===== src/rtl/seg_scan_pkg.sv =====
// seg_scan_display shared types and constants: mode enum, hex-to-segment
// table, idle drive levels and a leading-digit helper.
package seg_scan_pkg;

  typedef enum logic [1:0] {
    LED    = 2'd0,
    CYCLE  = 2'd1,
    BRANCH = 2'd2,
    JMP    = 2'd3
  } mode_e;

  localparam logic [7:0] SEG_OFF = 8'hFF;
  localparam logic [7:0] AN_OFF  = 8'hFF;

  // gfedcba, active-low; entry n is the pattern for hex digit n
  localparam logic [15:0][6:0] HEX_SEG = {
    7'h0E, 7'h06, 7'h21, 7'h46, 7'h03, 7'h08, 7'h10, 7'h00,
    7'h78, 7'h02, 7'h12, 7'h19, 7'h30, 7'h24, 7'h79, 7'h40
  };

  localparam logic [6:0] SEG_BLANK = 7'h7F;

  // Index of the most significant nonzero nibble; 0 when the value is 0
  function automatic logic [2:0] msd_index(input logic [31:0] v);
    logic [2:0] r;
    r = 3'd0;
    for (int i = 0; i < 8; i++) begin
      if (v[i*4 +: 4] != 4'h0) r = 3'(i);
    end
    return r;
  endfunction

endpackage


===== src/rtl/seg_scan_if.sv =====
// Bundle between the CPU-side sources / button and the display scanner.
interface seg_scan_if;
  logic [31:0] Leddata;
  logic [31:0] Count_cycle;
  logic [31:0] Count_branch;
  logic [31:0] Count_jmp;
  logic        btn_mode;
  logic        freeze;
  logic [7:0]  seg;
  logic [7:0]  an;
  logic [1:0]  mode;

  modport master (
    output Leddata, Count_cycle, Count_branch, Count_jmp, btn_mode, freeze,
    input  seg, an, mode
  );

  modport slave (
    input  Leddata, Count_cycle, Count_branch, Count_jmp, btn_mode, freeze,
    output seg, an, mode
  );
endinterface


===== src/rtl/seg_scan_display_btn_debounce.sv =====
// Button debouncer: 2-FF synchroniser plus a stability counter; output is
// the accepted (stable) level.
module btn_debounce #(
  parameter int unsigned DEBOUNCE_CYCLES = 1000000
) (
  input  logic clk,
  input  logic clr,
  input  logic btn,
  output logic level
);

  localparam int unsigned CNT_W = $clog2(DEBOUNCE_CYCLES);
  localparam logic [CNT_W-1:0] CNT_LAST = CNT_W'(DEBOUNCE_CYCLES - 1);

  logic             sync1;
  logic             sync2;
  logic             stable;
  logic [CNT_W-1:0] cnt;

  // Synchronise, then accept a new level after it has differed long enough
  always_ff @(posedge clk) begin
    if (!clr) begin
      sync1  <= 1'b0;
      sync2  <= 1'b0;
      stable <= 1'b0;
      cnt    <= '0;
    end else begin
      sync1 <= btn;
      sync2 <= sync1;
      if (sync2 == stable) begin
        cnt <= '0;
      end else if (cnt == CNT_LAST) begin
        stable <= sync2;
        cnt    <= '0;
      end else begin
        cnt <= cnt + CNT_W'(1);
      end
    end
  end

  assign level = stable;

endmodule


===== src/rtl/seg_scan_display.sv =====
// Multiplexed 8-digit hex display of one of four CPU values, with a
// debounced mode button and per-frame snapshotting.
// Optional build macro SEG_BLANK_LEADING_ZERO_EN blanks leading zero digits.
module seg_scan_display
  import seg_scan_pkg::*;
#(
  parameter int unsigned CLK_DIV         = 100000,
  parameter int unsigned DEBOUNCE_CYCLES = 1000000
) (
  input logic      clk,
  input logic      clr,
  seg_scan_if.slave bus
);

  localparam int unsigned DIV_W = $clog2(CLK_DIV);
  localparam logic [DIV_W-1:0] DIV_LAST = DIV_W'(CLK_DIV - 1);

  logic [DIV_W-1:0] div;
  logic [2:0]       idx;
  logic [31:0]      snap;
  logic [7:0]       an_r;
  logic [7:0]       seg_r;
  logic             stable;
  logic             stable_q;
  mode_e            state;
  mode_e            state_nxt;

  logic        tick;
  logic        frame_end;
  logic        rise;
  logic [31:0] src;
  logic [6:0]  pat;
  logic        dp;

  btn_debounce #(
    .DEBOUNCE_CYCLES(DEBOUNCE_CYCLES)
  ) u_debounce (
    .clk  (clk),
    .clr  (clr),
    .btn  (bus.btn_mode),
    .level(stable)
  );

  // Scan timing, press edge and selected source
  always_comb begin
    tick      = (div == DIV_LAST);
    frame_end = tick && (idx == 3'd7);
    rise      = stable && !stable_q;
    case (state)
      LED:     src = bus.Leddata;
      CYCLE:   src = bus.Count_cycle;
      BRANCH:  src = bus.Count_branch;
      default: src = bus.Count_jmp;
    endcase
  end

  // Segment pattern and decimal point for the digit currently scanned
  always_comb begin
    pat = HEX_SEG[snap[{idx, 2'b00} +: 4]];
`ifdef SEG_BLANK_LEADING_ZERO_EN
    if (idx > msd_index(snap)) pat = SEG_BLANK;
`else
    pat = HEX_SEG[snap[{idx, 2'b00} +: 4]];
`endif
    dp = (idx != {1'b0, state});
  end

  // Mode state register
  always_ff @(posedge clk) begin
    if (!clr) state <= LED;
    else      state <= state_nxt;
  end

  // Mode next-state: advance once per accepted press
  always_comb begin
    state_nxt = state;
    if (rise) begin
      case (state)
        LED:     state_nxt = CYCLE;
        CYCLE:   state_nxt = BRANCH;
        BRANCH:  state_nxt = JMP;
        default: state_nxt = LED;
      endcase
    end
  end

  // Divider, digit index, frame snapshot and registered display drive
  always_ff @(posedge clk) begin
    if (!clr) begin
      div      <= '0;
      idx      <= 3'd0;
      snap     <= 32'd0;
      an_r     <= AN_OFF;
      seg_r    <= SEG_OFF;
      stable_q <= 1'b0;
    end else begin
      div      <= tick ? '0 : div + DIV_W'(1);
      stable_q <= stable;
      if (tick) idx <= idx + 3'd1;
      if (frame_end && !bus.freeze) snap <= src;
      an_r  <= ~(8'b1 << idx);
      seg_r <= {dp, pat};
    end
  end

  assign bus.an   = an_r;
  assign bus.seg  = seg_r;
  assign bus.mode = state;

endmodule


===== src/flat_wrapper.sv =====
// flat-port wrapper written by rule: the top's interface ports become plain ports
module seg_scan_display_flat import seg_scan_pkg::*;
#(
  parameter int unsigned CLK_DIV         = 100000,
  parameter int unsigned DEBOUNCE_CYCLES = 1000000
)
  (clk, clr, bus_Leddata, bus_Count_cycle, bus_Count_branch, bus_Count_jmp, bus_btn_mode, bus_freeze, bus_seg, bus_an, bus_mode);
  seg_scan_if bus_i ();
  input logic clk;
  input logic clr;
  input wire logic [$bits(bus_i.Leddata)-1:0] bus_Leddata;
  input wire logic [$bits(bus_i.Count_cycle)-1:0] bus_Count_cycle;
  input wire logic [$bits(bus_i.Count_branch)-1:0] bus_Count_branch;
  input wire logic [$bits(bus_i.Count_jmp)-1:0] bus_Count_jmp;
  input wire logic [$bits(bus_i.btn_mode)-1:0] bus_btn_mode;
  input wire logic [$bits(bus_i.freeze)-1:0] bus_freeze;
  output wire logic [$bits(bus_i.seg)-1:0] bus_seg;
  output wire logic [$bits(bus_i.an)-1:0] bus_an;
  output wire logic [$bits(bus_i.mode)-1:0] bus_mode;
  assign bus_i.Leddata = bus_Leddata;
  assign bus_i.Count_cycle = bus_Count_cycle;
  assign bus_i.Count_branch = bus_Count_branch;
  assign bus_i.Count_jmp = bus_Count_jmp;
  assign bus_i.btn_mode = bus_btn_mode;
  assign bus_i.freeze = bus_freeze;
  assign bus_seg = bus_i.seg;
  assign bus_an = bus_i.an;
  assign bus_mode = bus_i.mode;
  seg_scan_display #(.CLK_DIV(CLK_DIV), .DEBOUNCE_CYCLES(DEBOUNCE_CYCLES)) u_core (.clk(clk), .clr(clr), .bus(bus_i));
endmodule

===== config.mk =====
export PLATFORM = ihp-sg13g2
export DESIGN_NAME = seg_scan_display_flat
export DESIGN_NICKNAME = d
export VERILOG_FILES = /design/src/rtl/seg_scan_pkg.sv /design/src/rtl/seg_scan_if.sv /design/src/rtl/seg_scan_display_btn_debounce.sv /design/src/rtl/seg_scan_display.sv /design/src/flat_wrapper.sv
export SDC_FILE = /design/constraint.sdc
export NUM_CORES = 1
export LEC_CHECK = 0
export BUFFER_PORTS_ARGS = -buffer_cell sg13g2_buf_2
export CORE_MARGIN = 20
export CORE_UTILIZATION = 25
export CTS_CLUSTER_SIZE = 7
export DETAILED_ROUTE_END_ITERATION = 8
export GPL_TIMING_DRIVEN = 0
export HOLD_SLACK_MARGIN = 0.06
export SLEW_MARGIN = 5
export SYNTH_ARGS = -nofsm -noshare
export SYNTH_HDL_FRONTEND = slang
export SYNTH_SLANG_ARGS = --single-unit

===== constraint.sdc =====
create_clock -name clk -period 2.9 [get_ports clk]
set_input_delay 0.87 -clock clk [delete_from_list [all_inputs] [get_ports clk]]
set_output_delay 0.87 -clock clk [all_outputs]
set_load 0.02 [all_outputs]

# [Word-level counts from Yosys, hierarchy flattened]
# Memories as Yosys holds them, arrays and structs flattened. A register that Yosys moved wholly into a read port is not among the register bits.
# Cells that the tools add are included.
[word_totals] wordCells=41 n_memories=1 register_bits=94 romBits=112 in_bits=132 output_inout_bits=18
[classes] bitwise=3 n_eq_ne=7 n_lt_le_gt_ge=1 n_addsub=3 n_reduce_logical=10 muxes=3 shifts=2
[mem_list] name="(name not given)" depth=16 width=7 read_ports=1 rd_clocked_by_memory_dff=1 write_ports=0 line="seg_scan_display.sv:59" source="pat = HEX_SEG[snap[{idx, 2'b00} +: 4]];"
[ops] op="one-hot mux 32 bit (3 select lines)" count=1
[ops] op="indexed part select 32 x 6 -> 4 bit" count=1
[ops] op="adder 20 x 1 -> 20 bit (second input constant)" count=1
[ops] op="equality test 20 bit (second input constant)" count=1
[ops] op="adder 17 x 1 -> 17 bit (second input constant)" count=1
[ops] op="equality test 17 bit (second input constant)" count=1
[ops] op="inverter 8 bit" count=1
[ops] op="<< shifter 1 x 3 -> 8 bit (first input constant)" count=1
[ops] op="two-way mux 7 bit" count=1
[ops] op="one-hot mux 2 bit (3 select lines)" count=1
[ops] op="less-than comparator 4 x 5 -> 1 bit (second input constant)" count=1
[ops] op="adder 3 x 1 -> 3 bit (second input constant)" count=1
[ops] op="equality test 3 bit (second input constant)" count=1
[ops] op="logical AND 1 bit" count=3
[ops] op="logical NOT 1 bit" count=3
[ops] op="inequality test 3 x 2 -> 1 bit" count=1
[ops] op="OR reduction 3 bit" count=1
[ops] op="equality test 2 x 1 -> 1 bit (second input constant)" count=1
[ops] op="equality test 2 bit (second input constant)" count=1
[ops] op="logical NOT 2 bit" count=1
[ops] op="inverter 1 bit" count=2
[ops] op="AND reduction 2 bit" count=1
[ops] op="OR reduction 2 bit" count=1
[ops] op="equality test 1 bit" count=1

# [Longest topological paths before layout]
# Gate-level depths: netlist of run 1.
[depth] word_depth=3 depth_mapped=10 depth_no_buf=7

# [Hierarchy]
# A second synthesis of run 1 with hierarchy kept.
[unflattened] cells_unflattened=532 area_unflattened_um2=10363.8
[by_module_without_submodules] mod="seg_scan_display" cells_per_inst=423 area_each_um2=8268.2 n_inst=1 seq_area_each_um2=3478.2
[by_module_without_submodules] mod="btn_debounce" cells_per_inst=109 area_each_um2=2095.6 n_inst=1 seq_area_each_um2=1126.7

# [Worst setup path before layout of run 1]
# OpenSTA, ideal clock, no wires.
[synth_path] kind="input to register" startpoint="input clr" endpoint="register u_core.u_debounce.cnt[12]" setup_slack_ps=1336 setup_ps=121 arrival_time_ps=1442 path_stages=6 path_buffers=3 required_time_ps=2779 cell_sequence="buf_1 nand2_1 or2_1 buf_2 buf_2 nor2_1"
[synth_between] elab_chain_cells=2
[synth_lines] item="start, declared" line="flat_wrapper.sv:10" source="input logic clr;"
[synth_lines] item="inverter 1 bit (no line)"
[synth_lines] item="OR reduction 3 bit (no line)"
[synth_lines] item="end signal, assigned" line="seg_scan_display_btn_debounce.sv:36" source="cnt <= cnt + CNT_W'(1);"
[synth_lines] item="end, declared" line="seg_scan_display_btn_debounce.sv:18" source="logic [CNT_W-1:0] cnt;"
# Every way passes these cells.
# A chain may end at the register's enable or synchronous reset.

# [Worst setup path in the final report of run 1]
[layout_path] startpoint="register u_core.div[0]" endpoint="register u_core.snap[10]"
[layout_between] elab_chain_cells=3
[layout_lines] item="start, declared" line="seg_scan_display.sv:18" source="logic [DIV_W-1:0] div;"
[layout_lines] item="start signal, assigned" line="seg_scan_display.sv:97" source="div <= tick ? '0 : div + DIV_W'(1);"
[layout_lines] item="equality test 17 bit" line="seg_scan_display.sv:46" source="tick = (div == DIV_LAST);"
[layout_lines] item="logical AND 1 bit" line="seg_scan_display.sv:47" source="frame_end = tick && (idx == 3'd7);"
[layout_lines] item="logical AND 1 bit" line="seg_scan_display.sv:100" source="if (frame_end && !bus.freeze) snap <= src;"
[layout_lines] item="end signal, assigned" line="seg_scan_display.sv:100"
[layout_lines] item="end, declared" line="seg_scan_display.sv:20" source="logic [31:0] snap;"
# Every way passes these cells.

==> qor.txt, run 1 <==
=================================================================================
Result of the run                                                    complete, but fails checks
Violated checks                                                      max-fanout violations
Antenna-violating nets left                                                     0
Via-per-instance ratio                                                       5.28
Clock latency of the later-clocked register in the worst-skew pair        0.30 ns
Peak clock frequency supported by timing                                0.504 GHz
Clock transition at the registers of the reported paths                   0.03 ns
Floorplan die height                                                       237 µm
CTS tree                                                                    built
Drc violations                                                                  0
Yosys cell types                                                               35
Number of global-route vias before repair                                    4642
Cts-stage hold buffer count                                                     0
Initial antenna violation count                                                 0
Overall routing resource usage                                              5.08%
Synthesized area                                                         9700 µm²
Finished Layout Cells                                                         795
Routed Wire Length                                                       21100 µm
Sort of element at the start of the critical path                       flip-flop
Type of the worst setup path                                           reg -> reg
Transition at the pin with the smallest max-transition slack             0.435 ns
Total of endpoints with negative setup slack in the final report                0
Area fraction of the dominant cell type after synthesis                     47.5%
Highest fanout seen on the critical path                                        8
Count of nets after finishing                                                 927
Layout cell share with drive strength beyond 1                              25.2%
Register cell area after layout                                          4600 µm²
Top-count cell post-synth                                            sg13g2_dfrbpq_1
Maximum number of pins on one net before global-route repair                   17
Number of hold violations in the final report                                   0
Worst endpoint required time                                              3.06 ns
Number of pins exceeding their max-slew limit in the final report               0
Crit path arrival time                                                    2.15 ns
Post_cts resized                                                                0
Count of input and output buffers                                             148
CP max-delay cell                                                    sg13g2_buf_1
#FFs+latches synth                                                             94
Area added between synthesis and finish                                     30.6%
Commonest cells post-synth                                           sg13g2_dfrbpq_1 (94), sg13g2_nor2_1 (60), sg13g2_nand2_1 (58)
Final worst path period share                                               68.4%
Class of the tightest hold or removal check                            reg -> reg
Sum of net half-perimeters after detailed placement                      17500 µm
Setup crit end kind                                                     flip-flop
Number of buffers created by CTS                                               17
Number of optimization iterations in the first detailed-route pass              5
Clock tree sinks                                                               94
Diode insertion count for antenna repair                                        0
Footprint of the multi-input gates                                       4510 µm²
Power Internal                                                            2.64 mW
Total via count in the routed design                                         4195
Area of the core region                                                 37900 µm²
Sequential share of power                                                   56.6%
Portion of total power attributed to the clock network                      39.3%
Top area cells in the synthesized netlist                            sg13g2_dfrbpq_1 (47%), sg13g2_mux4_1 (13%), sg13g2_nor2_1 (4.5%)
Clock tree skew after final layout                                     0.00739 ns
Last weighted congestion value of the routability-driven placer             0.622
CP peak stage delay                                                       0.28 ns
Die footprint                                                           56200 µm²
CP Cell Sequence                                                     and4_2, and2_1, nand4_1, buf_2, nor4_2, buf_8, buf_1, buf_8, buf_1, nand2_1, a21oi_1
Setup Fix Bufs, Post-CTS                                                        0
Max VDD drop                                                              8.31 mV
Number of synthesis warnings                                                    1
Placed Instances                                                              776
Detailed-route wire length per cell                                       26.6 µm
Max-Cap Viols                                                                   0
CTS H-tree depth                                                                4
Number of buffers between clock root and the deepest sink                       2
IO Pins                                                                       150
Ratio of total power to cell area                                      244 nW/µm²
Die span in x                                                              237 µm
Root cell of the clock tree                                          sg13g2_buf_8
Global-route congestion overflow total                                          0
Most used DFF post-synth                                             sg13g2_dfrbpq_1
Minimum clock period after layout                                         1.98 ns
Area leader, netlist                                                 sg13g2_dfrbpq_1
Tapcells inserted                                                               0
Wire length of the first global-routing pass                             31300 µm
Max transition margin                                                       82.6%
Comb power frac                                                              4.1%
Number of fill cells in the layout                                           2453
Number of cell rows                                                            51
Pins over their fanout limit                                                    1
Mapped Cells                                                                  509
Unrepaired setup endpoints after global routing                             false
Static power due to leakage                                               1650 nW
Proportion of total power due to net switching                              14.4%
Starting DRC count in detailed routing                                        154
Initial standard-cell utilization of the core                               25.6%
Average size of a mapped cell                                            19.1 µm²
Sum of negative setup slack                                                  0 ns
Net switching power figure                                               0.444 mW
Share of the yosys chip area belonging to registers                         47.5%
=================================================================================
[power by group through the flow]
stage,registers [mW],logic [mW],clock network (mW)
global route,1.75,0.138,1.29
floorplan,1.77,0.0460,0
CTS,1.75,0.125,1.24
detailed placement,1.77,0.125,0
global placement,1.77,0.120,0
finish,1.75,0.126,1.21
[worst max-delay path, delay by kind of cell, from the launching register on]
family                 cells  cell delay [ns]
AND/OR/NAND/NOR            5             0.71
AO/OA/AOI/OAI              1             0.10
buffers and inverters      5             0.82
flip-flops                 1             0.23
[per-layer routing]
metal	track usage, %	wire length, µm
Metal2	11.4	10500
Metal3	9.10	10300
Metal4	0.0703	396
Metal5	0	0
[sequential cells by signal, summed over array words and instances (netlist names)]
name,flops
u_core.snap,32
u_core.u_debounce.cnt,20
u_core.div,17
u_core.bus.an,8
u_core.bus.seg,8
u_core.idx,3
u_core.bus.mode,2
u_core.stable_q,1
u_core.u_debounce.level,1
u_core.u_debounce.sync1,1
u_core.u_debounce.sync2,1
[worst paths after layout]
kind | to | cells past startpoint | slack, ns | from
setup / recovery | u_core.snap[10]$_SDFFE_PN0P_ | 11 | 0.92 | u_core.div[0]$_SDFF_PP0_
hold / removal | u_core.u_debounce.sync2$_SDFF_PN0_ | 1 | 0.26 | u_core.u_debounce.sync1$_SDFF_PN0_
setup reg to reg | u_core.snap[10]$_SDFFE_PN0P_ | 11 | 0.92 | u_core.div[0]$_SDFF_PP0_
hold reg to reg | u_core.u_debounce.sync2$_SDFF_PN0_ | 1 | 0.26 | u_core.u_debounce.sync1$_SDFF_PN0_
[layout by cell type (no fill, tap or decap), types with 3 or more instances in the layout]
cell type and count:
sg13g2_xor2_1 20, sg13g2_nand2b_1 39, sg13g2_nor2_1 60, sg13g2_nor3_1 6, sg13g2_inv_1 13, sg13g2_nand4_1 8
sg13g2_a21o_1 6, sg13g2_buf_8 12, sg13g2_buf_1 40, sg13g2_mux4_1 34, sg13g2_mux2_1 7, sg13g2_and2_1 12
sg13g2_and4_1 4, sg13g2_nand2_1 58, sg13g2_nor4_1 4, sg13g2_or2_1 3, sg13g2_a21oi_1 40, sg13g2_xnor2_1 23
sg13g2_buf_16 16, sg13g2_o21ai_1 8, sg13g2_nand3b_1 3, sg13g2_buf_2 156, sg13g2_tiehi 94, sg13g2_nand3_1 16
sg13g2_and4_2 3, sg13g2_dfrbpq_1 94, sg13g2_buf_4 6
[through the flow]
step	utilization, %	total power [mW]	cell area, µm²	worst slack (ns)	hold slack, ns
detailed placement	31.4	1.89	11900	0.730	0.257
floorplan	-	1.81	10400	1.34	0.249
global placement	30.9	1.88	11700	1.15	0.257
global route	33.4	3.17	12700	0.708	0.273
finish	33.4	3.09	12700	0.918	0.262
CTS	33.4	3.12	12700	0.874	0.261
[layout make-up]
type                       count  share of cell area, %
buffer                        39                   4.11
clock buffer                  17                   5.91
clock inverter                 2                 0.0859
inverter                      11                  0.473
multi-input combinational    364                   35.6
sequential                    94                   36.3
tie                           94                   5.38
timing repair buffer         174                   12.1
[cell families after synthesis]
group / synth area share (%)
AOI/OAI and AO/OA: 5.53
xor gates and xnor gates: 6.43
buffers and inverters: 5.98
DFF: 47.5
muxes: 14.7
other: 0.0748
and+or+nand+nor: 19.9
No activity file was read; power rests on OpenSTA's default activity.
==> run 2: changes to the inputs <==
==> constraint.sdc (replaced) <==
create_clock -name clk -period 1.7 [get_ports clk]
set_input_delay 0.51 -clock clk [delete_from_list [all_inputs] [get_ports clk]]
set_output_delay 0.51 -clock clk [all_outputs]
set_load 0.02 [all_outputs]
==> run 2 against run 1 <==
Compared with the run above:
- the flow still finishes with violations (max-fanout violations)
- cell area grew 1.5%
- sequential cell count is the same
- die area is the same
- sequential power grew 71%
- clock skew grew 0.00094 ns
- worst hold slack is essentially flat
- critical endpoint is now u_core.snap[22]$_SDFFE_PN0P_
- largest cell class unchanged
==> qor.txt, run 2 (synthesis results as in run 1) <==
=================================================================================
IO Pins                                                                       150
Tightest hold margin                                                     0.262 ns
Placed Instances                                                              776
Wire length of the first global-routing pass                             31400 µm
Clock tree skew after final layout                                     0.00833 ns
Initial antenna violation count                                                 0
Pre-CTS worst setup slack                                               -0.292 ns
CTS H-tree depth                                                                4
Number of buffer and inverter instances along the worst setup path              5
Count of nets after finishing                                                 940
Starting DRC count in detailed routing                                        142
Sum of negative setup slack                                                  0 ns
Number of hold violations in the final report                                   0
Routed Wire Length                                                       21400 µm
Highest fanout seen on the critical path                                        8
Maximum number of pins on one net before global-route repair                   17
Max reg flops                                                                  32
Max VDD drop                                                              13.9 mV
Sum of net half-perimeters after detailed placement                      17500 µm
Last weighted congestion value of the routability-driven placer             0.622
Result of the run                                                    complete, but fails checks
Overall routing resource usage                                              5.10%
Clock transition at the registers of the reported paths                   0.03 ns
Clock tree sinks                                                               94
Most common cell after layout, fill and taps aside                   sg13g2_buf_2
Total via count in the routed design                                         4285
CP peak stage delay                                                       0.21 ns
FF-to-FF setup slack                                                       0.1 ns
Worst endpoint required time                                              1.87 ns
Most used cell, CP                                                   sg13g2_buf_8
Clock latency of the later-clocked register in the worst-skew pair        0.30 ns
Area of the core region                                                 37900 µm²
Pins over their fanout limit                                                    1
Hold Path Sink                                                       u_core.u_debounce.sync2$_SDFF_PN0_
Layout cell share with drive strength beyond 1                              27.4%
Die span in x                                                              237 µm
Total of endpoints with negative setup slack in the final report                0
Via-per-instance ratio                                                       5.30
Violated checks                                                      max-fanout violations
Worst Hold Depth                                                                1
Area added between synthesis and finish                                     32.5%
Initial standard-cell utilization of the core                               25.6%
Max transition margin                                                       82.7%
Global-route congestion overflow total                                          0
Total placed instance area                                              11900 µm²
Minimum setup slack in the final design                                 0.0986 ns
Ratio of total power to cell area                                      411 nW/µm²
Endpoint of the most critical register-to-register path              u_core.snap[22]$_SDFFE_PN0P_
Most frequent cells in the layout                                    sg13g2_buf_2 (164), sg13g2_tiehi (94), sg13g2_dfrbpq_1 (92), sg13g2_nor2_1 (59), sg13g2_nand2_1 (56)
Biggest register                                                      u_core.snap
Floorplan die height                                                       237 µm
Drc violations                                                                  0
Design area                                                             12900 µm²
Count of input and output buffers                                             148
Final worst path period share                                               94.2%
Root cell of the clock tree                                          sg13g2_buf_8
Antenna-violating nets left                                                     0
Number of global-route vias before repair                                    4659
CTS tree                                                                    built
Launch point of the worst hold path                                  u_core.u_debounce.sync1$_SDFF_PN0_
CP Cell Sequence                                                     and4_2, and2_2, nand4_1, buf_2, nor4_2, buf_8, buf_8, buf_8, buf_4, nand2_1, a21oi_1
Setup crit end kind                                                     flip-flop
Registers with the highest flip-flop counts                          u_core.snap: 32 flops, u_core.u_debounce.cnt: 20 flops, u_core.div: 17 flops
Detailed-route wire length per cell                                       26.5 µm
Number of buffers created by CTS                                               17
Number of buffers between clock root and the deepest sink                       2
Tapcells inserted                                                               0
Crit path arrival time                                                    1.77 ns
Kind of cell adding the most delay to the critical path              simple AND/OR/NAND/NOR gates
Number of cell rows                                                            51
Class of the tightest hold or removal check                            reg -> reg
Sort of element at the start of the critical path                       flip-flop
CP max-delay cell                                                    sg13g2_dfrbpq_2
Number of optimization iterations in the first detailed-route pass              4
Transition at the pin with the smallest max-transition slack             0.434 ns
Static power due to leakage                                               1640 nW
Minimum clock period after layout                                         1.60 ns
Peak clock frequency supported by timing                                0.624 GHz
Type of the worst setup path                                           reg -> reg
Die footprint                                                           56200 µm²
Number of pins exceeding their max-slew limit in the final report               0
Max-Cap Viols                                                                   0
Reg-to-reg startpoint                                                u_core.div[0]$_SDFF_PP0_
Finished Layout Cells                                                         808
Number of cells on the worst reg-to-reg path                                   11
Diode insertion count for antenna repair                                        0
=================================================================================
[run 2: metal layers]
layer   vias up  wire length (µm)  GRT usage [%]
Metal5        -                 3              0
Metal4        2               287         0.0703
Metal3       57             10300           9.10
Metal2     1864             10800           11.5
Metal1     2362                 -              -
[run 2: cell type report]
cell class / instances / area, µm²
tie cells: 94 / 682
flip-flops and latches: 94 / 4610
plain buffers: 39 / 521
clock buffers: 17 / 749
inverters: 11 / 59.9
multi-input cells: 364 / 4530
fillers: 2443 / 25100
clock inverters: 2 / 10.9
repair buffers: 187 / 1690
[run 2: worst max-delay path by stage]
stage                                              startpoint                                   end  slack [ns]  cells past startpoint
after floorplan           u_core.u_debounce.cnt[2]$_SDFF_PP0_  u_core.u_debounce.cnt[18]$_SDFF_PP0_        0.31                     10
after global placement             u_core.idx[0]$_SDFFE_PN0P_          u_core.bus.seg[1]$_SDFF_PN1_        0.22                      9
after detailed placement             u_core.div[0]$_SDFF_PP0_          u_core.snap[10]$_SDFFE_PN0P_       -0.29                     11
after CTS                          u_core.idx[0]$_SDFFE_PN0P_          u_core.bus.seg[1]$_SDFF_PN1_       0.009                     11
after global routing                 u_core.div[0]$_SDFF_PP0_          u_core.snap[22]$_SDFFE_PN0P_       -0.02                     11
final                                u_core.div[0]$_SDFF_PP0_          u_core.snap[22]$_SDFFE_PN0P_         0.1                     11
[run 2: power by group]
group | switching [mW] | internal [mW]
Sequential | 0.00599 | 2.98
Combinational | 0.0954 | 0.121
Clock | 0.663 | 1.41
[run 2: stage by stage]
step                util, %  power, mW
floorplan                 -       3.09
global placement       30.9       3.22
detailed placement     31.4       3.22
CTS                    33.6       5.32
global route           33.9       5.42
finish                 33.9       5.28
[run 2: repair_timing]
| action | CTS | global route |
|---|---|---|
| hold buffers | 0 | 0 |
| setup buffers | 5 | 8 |
| setup endpoints to repair | 37 | 43 |
| gates resized for setup | 12 | 16 |
| pin swaps | 2 | 6 |
[run 2: worst register-to-register path, stage by stage (launching register included)]
cell             delay, ns
sg13g2_dfrbpq_2       0.21
sg13g2_and4_2         0.19
sg13g2_and2_2         0.13
sg13g2_nand4_1        0.09
sg13g2_buf_2          0.11
sg13g2_nor4_2         0.17
sg13g2_buf_8          0.12
sg13g2_buf_8          0.09
sg13g2_buf_8          0.08
sg13g2_buf_4          0.10
sg13g2_nand2_1        0.08
sg13g2_a21oi_1        0.10
==> run 3: changes to the inputs <==
--- a/config.mk
+++ b/config.mk
@@ -15,4 +15,5 @@
 export SLEW_MARGIN = 5
 export SYNTH_ARGS = -nofsm -noshare
 export SYNTH_HDL_FRONTEND = slang
+export SYNTH_HIERARCHICAL = 1
 export SYNTH_SLANG_ARGS = --single-unit
==> run 3 against run 2 <==
Compared with the run above:
- the run still ends with max-fanout violations unresolved
- first-iteration DRC count is 65% higher
- via count is 4.4% higher
- cell area is 5.0% higher
==> qor.txt, run 3 <==
=================================================================================
Hold Path Sink                                                       u_core/u_debounce/sync2$_SDFF_PN0_
Maximum number of pins on one net before global-route repair                   17
CTS tree                                                                    built
Unrepaired setup endpoints after global routing                             false
Detailed-route wire length per cell                                       27.9 µm
Clock latency of the later-clocked register in the worst-skew pair        0.31 ns
Count of nets after finishing                                                 958
Number of pins exceeding their max-slew limit in the final report               0
Number of synthesis warnings                                                   19
Mapped Cells                                                                  532
Area of the core region                                                 40700 µm²
Routed Wire Length                                                       23100 µm
Biggest register                                                      u_core/snap
Net switching power figure                                               0.783 mW
Area leader, netlist                                                 sg13g2_dfrbpq_1
Amount of wire on Metal3 after detailed routing                          10200 µm
Count of input and output buffers                                             149
Wire length of the first global-routing pass                             34800 µm
Tapcells inserted                                                               0
Commonest cells post-synth                                           sg13g2_dfrbpq_1 (94), sg13g2_nand2b_1 (42), sg13g2_nor2_1 (41)
Crit path arrival time                                                    1.75 ns
Most used DFF post-synth                                             sg13g2_dfrbpq_1
Result of the run                                                    complete, but fails checks
Root cell of the clock tree                                          sg13g2_buf_8
Type of the worst setup path                                           reg -> reg
Max VDD drop                                                              7.74 mV
Max-Cap Viols                                                                   0
Top-count cell post-synth                                            sg13g2_dfrbpq_1
Die footprint                                                           59300 µm²
Last weighted congestion value of the routability-driven placer             0.612
Setup crit end kind                                                     flip-flop
Tightest hold margin                                                     0.264 ns
Number of buffers created by CTS                                               17
Sort of element at the start of the critical path                       flip-flop
Clock tree skew after final layout                                      0.0102 ns
Number of global-route vias before repair                                    4899
Reg-to-reg startpoint                                                u_core/idx[0]$_SDFFE_PN0P_
Proportion of total power due to net switching                              14.8%
Number of buffers between clock root and the deepest sink                       2
IO Pins                                                                       150
Highest fanout seen on the critical path                                        8
Registers with the highest flip-flop counts                          u_core/snap: 32 flops, u_core/u_debounce/cnt: 20 flops, u_core/div: 17 flops
Launch point of the worst hold path                                  u_core/u_debounce/sync1$_SDFF_PN0_
Clock tree sinks                                                               94
Number of cell rows                                                            53
Starting DRC count in detailed routing                                        235
Most frequent cells in the layout                                    sg13g2_buf_2 (162), sg13g2_tiehi (94), sg13g2_dfrbpq_1 (93), sg13g2_nand2b_1 (42), sg13g2_nor2_1 (41)
Transition at the pin with the smallest max-transition slack             0.373 ns
Share of the yosys chip area belonging to registers                         44.4%
Die span in x                                                              244 µm
Total via count in the routed design                                         4475
Overall routing resource usage                                              5.35%
Sum of net half-perimeters after detailed placement                      19100 µm
Violated checks                                                      max-fanout violations
Number of cells on the worst reg-to-reg path                                   12
Max reg flops                                                                  32
Average size of a mapped cell                                            19.5 µm²
Static power due to leakage                                               1780 nW
Portion of total power attributed to the clock network                      39.4%
Worst endpoint required time                                              1.88 ns
#FFs+latches synth                                                             94
Initial standard-cell utilization of the core                               25.5%
Diode insertion count for antenna repair                                        0
Minimum clock period after layout                                         1.57 ns
Initial antenna violation count                                                 0
CTS H-tree depth                                                                4
Via-per-instance ratio                                                       5.42
Sum of Metal4 wire segment lengths after detailed routing                  470 µm
Endpoint of the most critical register-to-register path              u_core/snap[27]$_SDFFE_PN0P_
Sequential share of power                                                   56.3%
Total of endpoints with negative setup slack in the final report                0
Area fraction of the dominant cell type after synthesis                     44.4%
Max transition margin                                                       85.1%
Layout cell share with drive strength beyond 1                              34.4%
Number of fill cells in the layout                                           2651
Peak clock frequency supported by timing                                0.636 GHz
Worst Hold Depth                                                                1
Number of hold violations in the final report                                   0
Power Internal                                                            4.52 mW
Comb power frac                                                              4.3%
Total power of the final layout                                           5.30 mW
Top area cells in the synthesized netlist                            sg13g2_dfrbpq_1 (44%), sg13g2_mux4_1 (12%), sg13g2_a21oi_2 (4.3%)
FF-to-FF setup slack                                                      0.13 ns
Pins over their fanout limit                                                    1
Drc violations                                                                  0
Wire length the detailed router placed on Metal2                         12400 µm
Synthesized area                                                        10400 µm²
Floorplan die height                                                       244 µm
Number of optimization iterations in the first detailed-route pass              4
Class of the tightest hold or removal check                            reg -> reg
Antenna-violating nets left                                                     0
Area added between synthesis and finish                                     30.3%
Yosys cell types                                                               37
Clock transition at the registers of the reported paths                   0.03 ns
Ratio of total power to cell area                                      393 nW/µm²
Global-route congestion overflow total                                          0
Most common cell after layout, fill and taps aside                   sg13g2_buf_2
Final core utilization                                                      33.2%
Final worst path period share                                               92.5%
=================================================================================
run 3: cell types whose count changed after synthesis, moves of 9 or more:
cell / change
sg13g2_a21oi_2: +31
sg13g2_a21oi_1: -30
sg13g2_nor2_2: +9
sg13g2_nor2_1: -19
sg13g2_nand2_1: -31
sg13g2_buf_8: -9
sg13g2_nand2_2: +33
run 3: worst max-delay path, cell delays in order, from the launching register on:
cell	delay (ns)
sg13g2_dfrbpq_1	0.17
sg13g2_buf_4	0.10
sg13g2_buf_8	0.09
sg13g2_buf_4	0.10
sg13g2_buf_4	0.12
sg13g2_nand2_2	0.09
sg13g2_nor4_2	0.17
sg13g2_buf_8	0.12
sg13g2_buf_8	0.11
sg13g2_buf_16	0.09
sg13g2_buf_2	0.11
sg13g2_nand2b_1	0.10
sg13g2_a21oi_2	0.06
run 3: cell families after synthesis:
| logic type | after synthesis | synth area share, % |
|---|---|---|
| simple gates | 238 | 21.9 |
| mux | 41 | 13.5 |
| other cells | 2 | 0.140 |
| flops | 94 | 44.4 |
| compound gates | 63 | 7.46 |
| buf+inv | 52 | 6.69 |
| xor+xnor | 42 | 5.88 |
run 3: layout make-up:
cell class              count  area, µm²  area share [%]
repair buffers            183       1700            12.6
multi-input cells         384       5060            37.5
tie cells                  94        682            5.05
clock inverters             2       10.9          0.0806
plain buffers              38        622            4.61
clock buffers              17        749            5.55
inverters                  14       76.2           0.564
flip-flops and latches     94       4610            34.1
run 3: power groups by stage:
stage	Clock (mW)	Combinational, mW	Sequential (mW)
floorplan	0	0.0885	3.02
global placement	0	0.216	3.01
detailed placement	0	0.226	3.01
CTS	2.14	0.227	2.98
global route	2.23	0.250	2.98
finish	2.09	0.228	2.99
run 3: worst max-delay path by stage:
stage / from / end / slack [ns] / cells past startpoint
3_3_place_gp: u_core/bus.mode[1]$_SDFFE_PN0P_ / u_core/snap[23]$_SDFFE_PN0P_ / 0.12 / 5
4_1_cts: u_core/idx[0]$_SDFFE_PN0P_ / u_core/snap[12]$_SDFFE_PN0P_ / 0.009 / 12
6_report: u_core/idx[0]$_SDFFE_PN0P_ / u_core/snap[27]$_SDFFE_PN0P_ / 0.13 / 12
2_1_floorplan: u_core/bus.mode[1]$_SDFFE_PN0P_ / u_core/snap[10]$_SDFFE_PN0P_ / 0.35 / 5
5_1_grt: u_core/div[0]$_SDFF_PP0_ / u_core/snap[7]$_SDFFE_PN0P_ / 0.002 / 11
3_5_place_dp: u_core/idx[0]$_SDFFE_PN0P_ / u_core/snap[20]$_SDFFE_PN0P_ / -0.76 / 12
run 3: stage by stage:
stage	setup WS [ns]	std cells	TNS (ns)	instance area, µm²
final	0.128	826	0	13500
after global routing	0.00200	826	0	13500
after CTS	0.00927	820	0	13400
after detailed placement	-0.762	799	-23.45	12600
after global placement	0.124	773	0	12400
after floorplan	0.349	624	0	11000
run 3: what timing repair did:
| item | CTS | global route |
|---|---|---|
| pin swaps | 3 | 8 |
| gates resized for setup | 15 | 15 |
| hold buffers | 0 | 0 |
| setup endpoints to repair | 47 | 39 |
| setup buffers | 2 | 6 |
run 3: layer usage:
layer | GRT usage [%] | part of all wire, % | vias up
Metal1 | - | - | 2453
Metal2 | 13.3 | 54 | 1958
Metal3 | 8.53 | 44 | 64
Metal5 | 0 | 0 | -
Metal4 | 0.0520 | 2.0 | 0
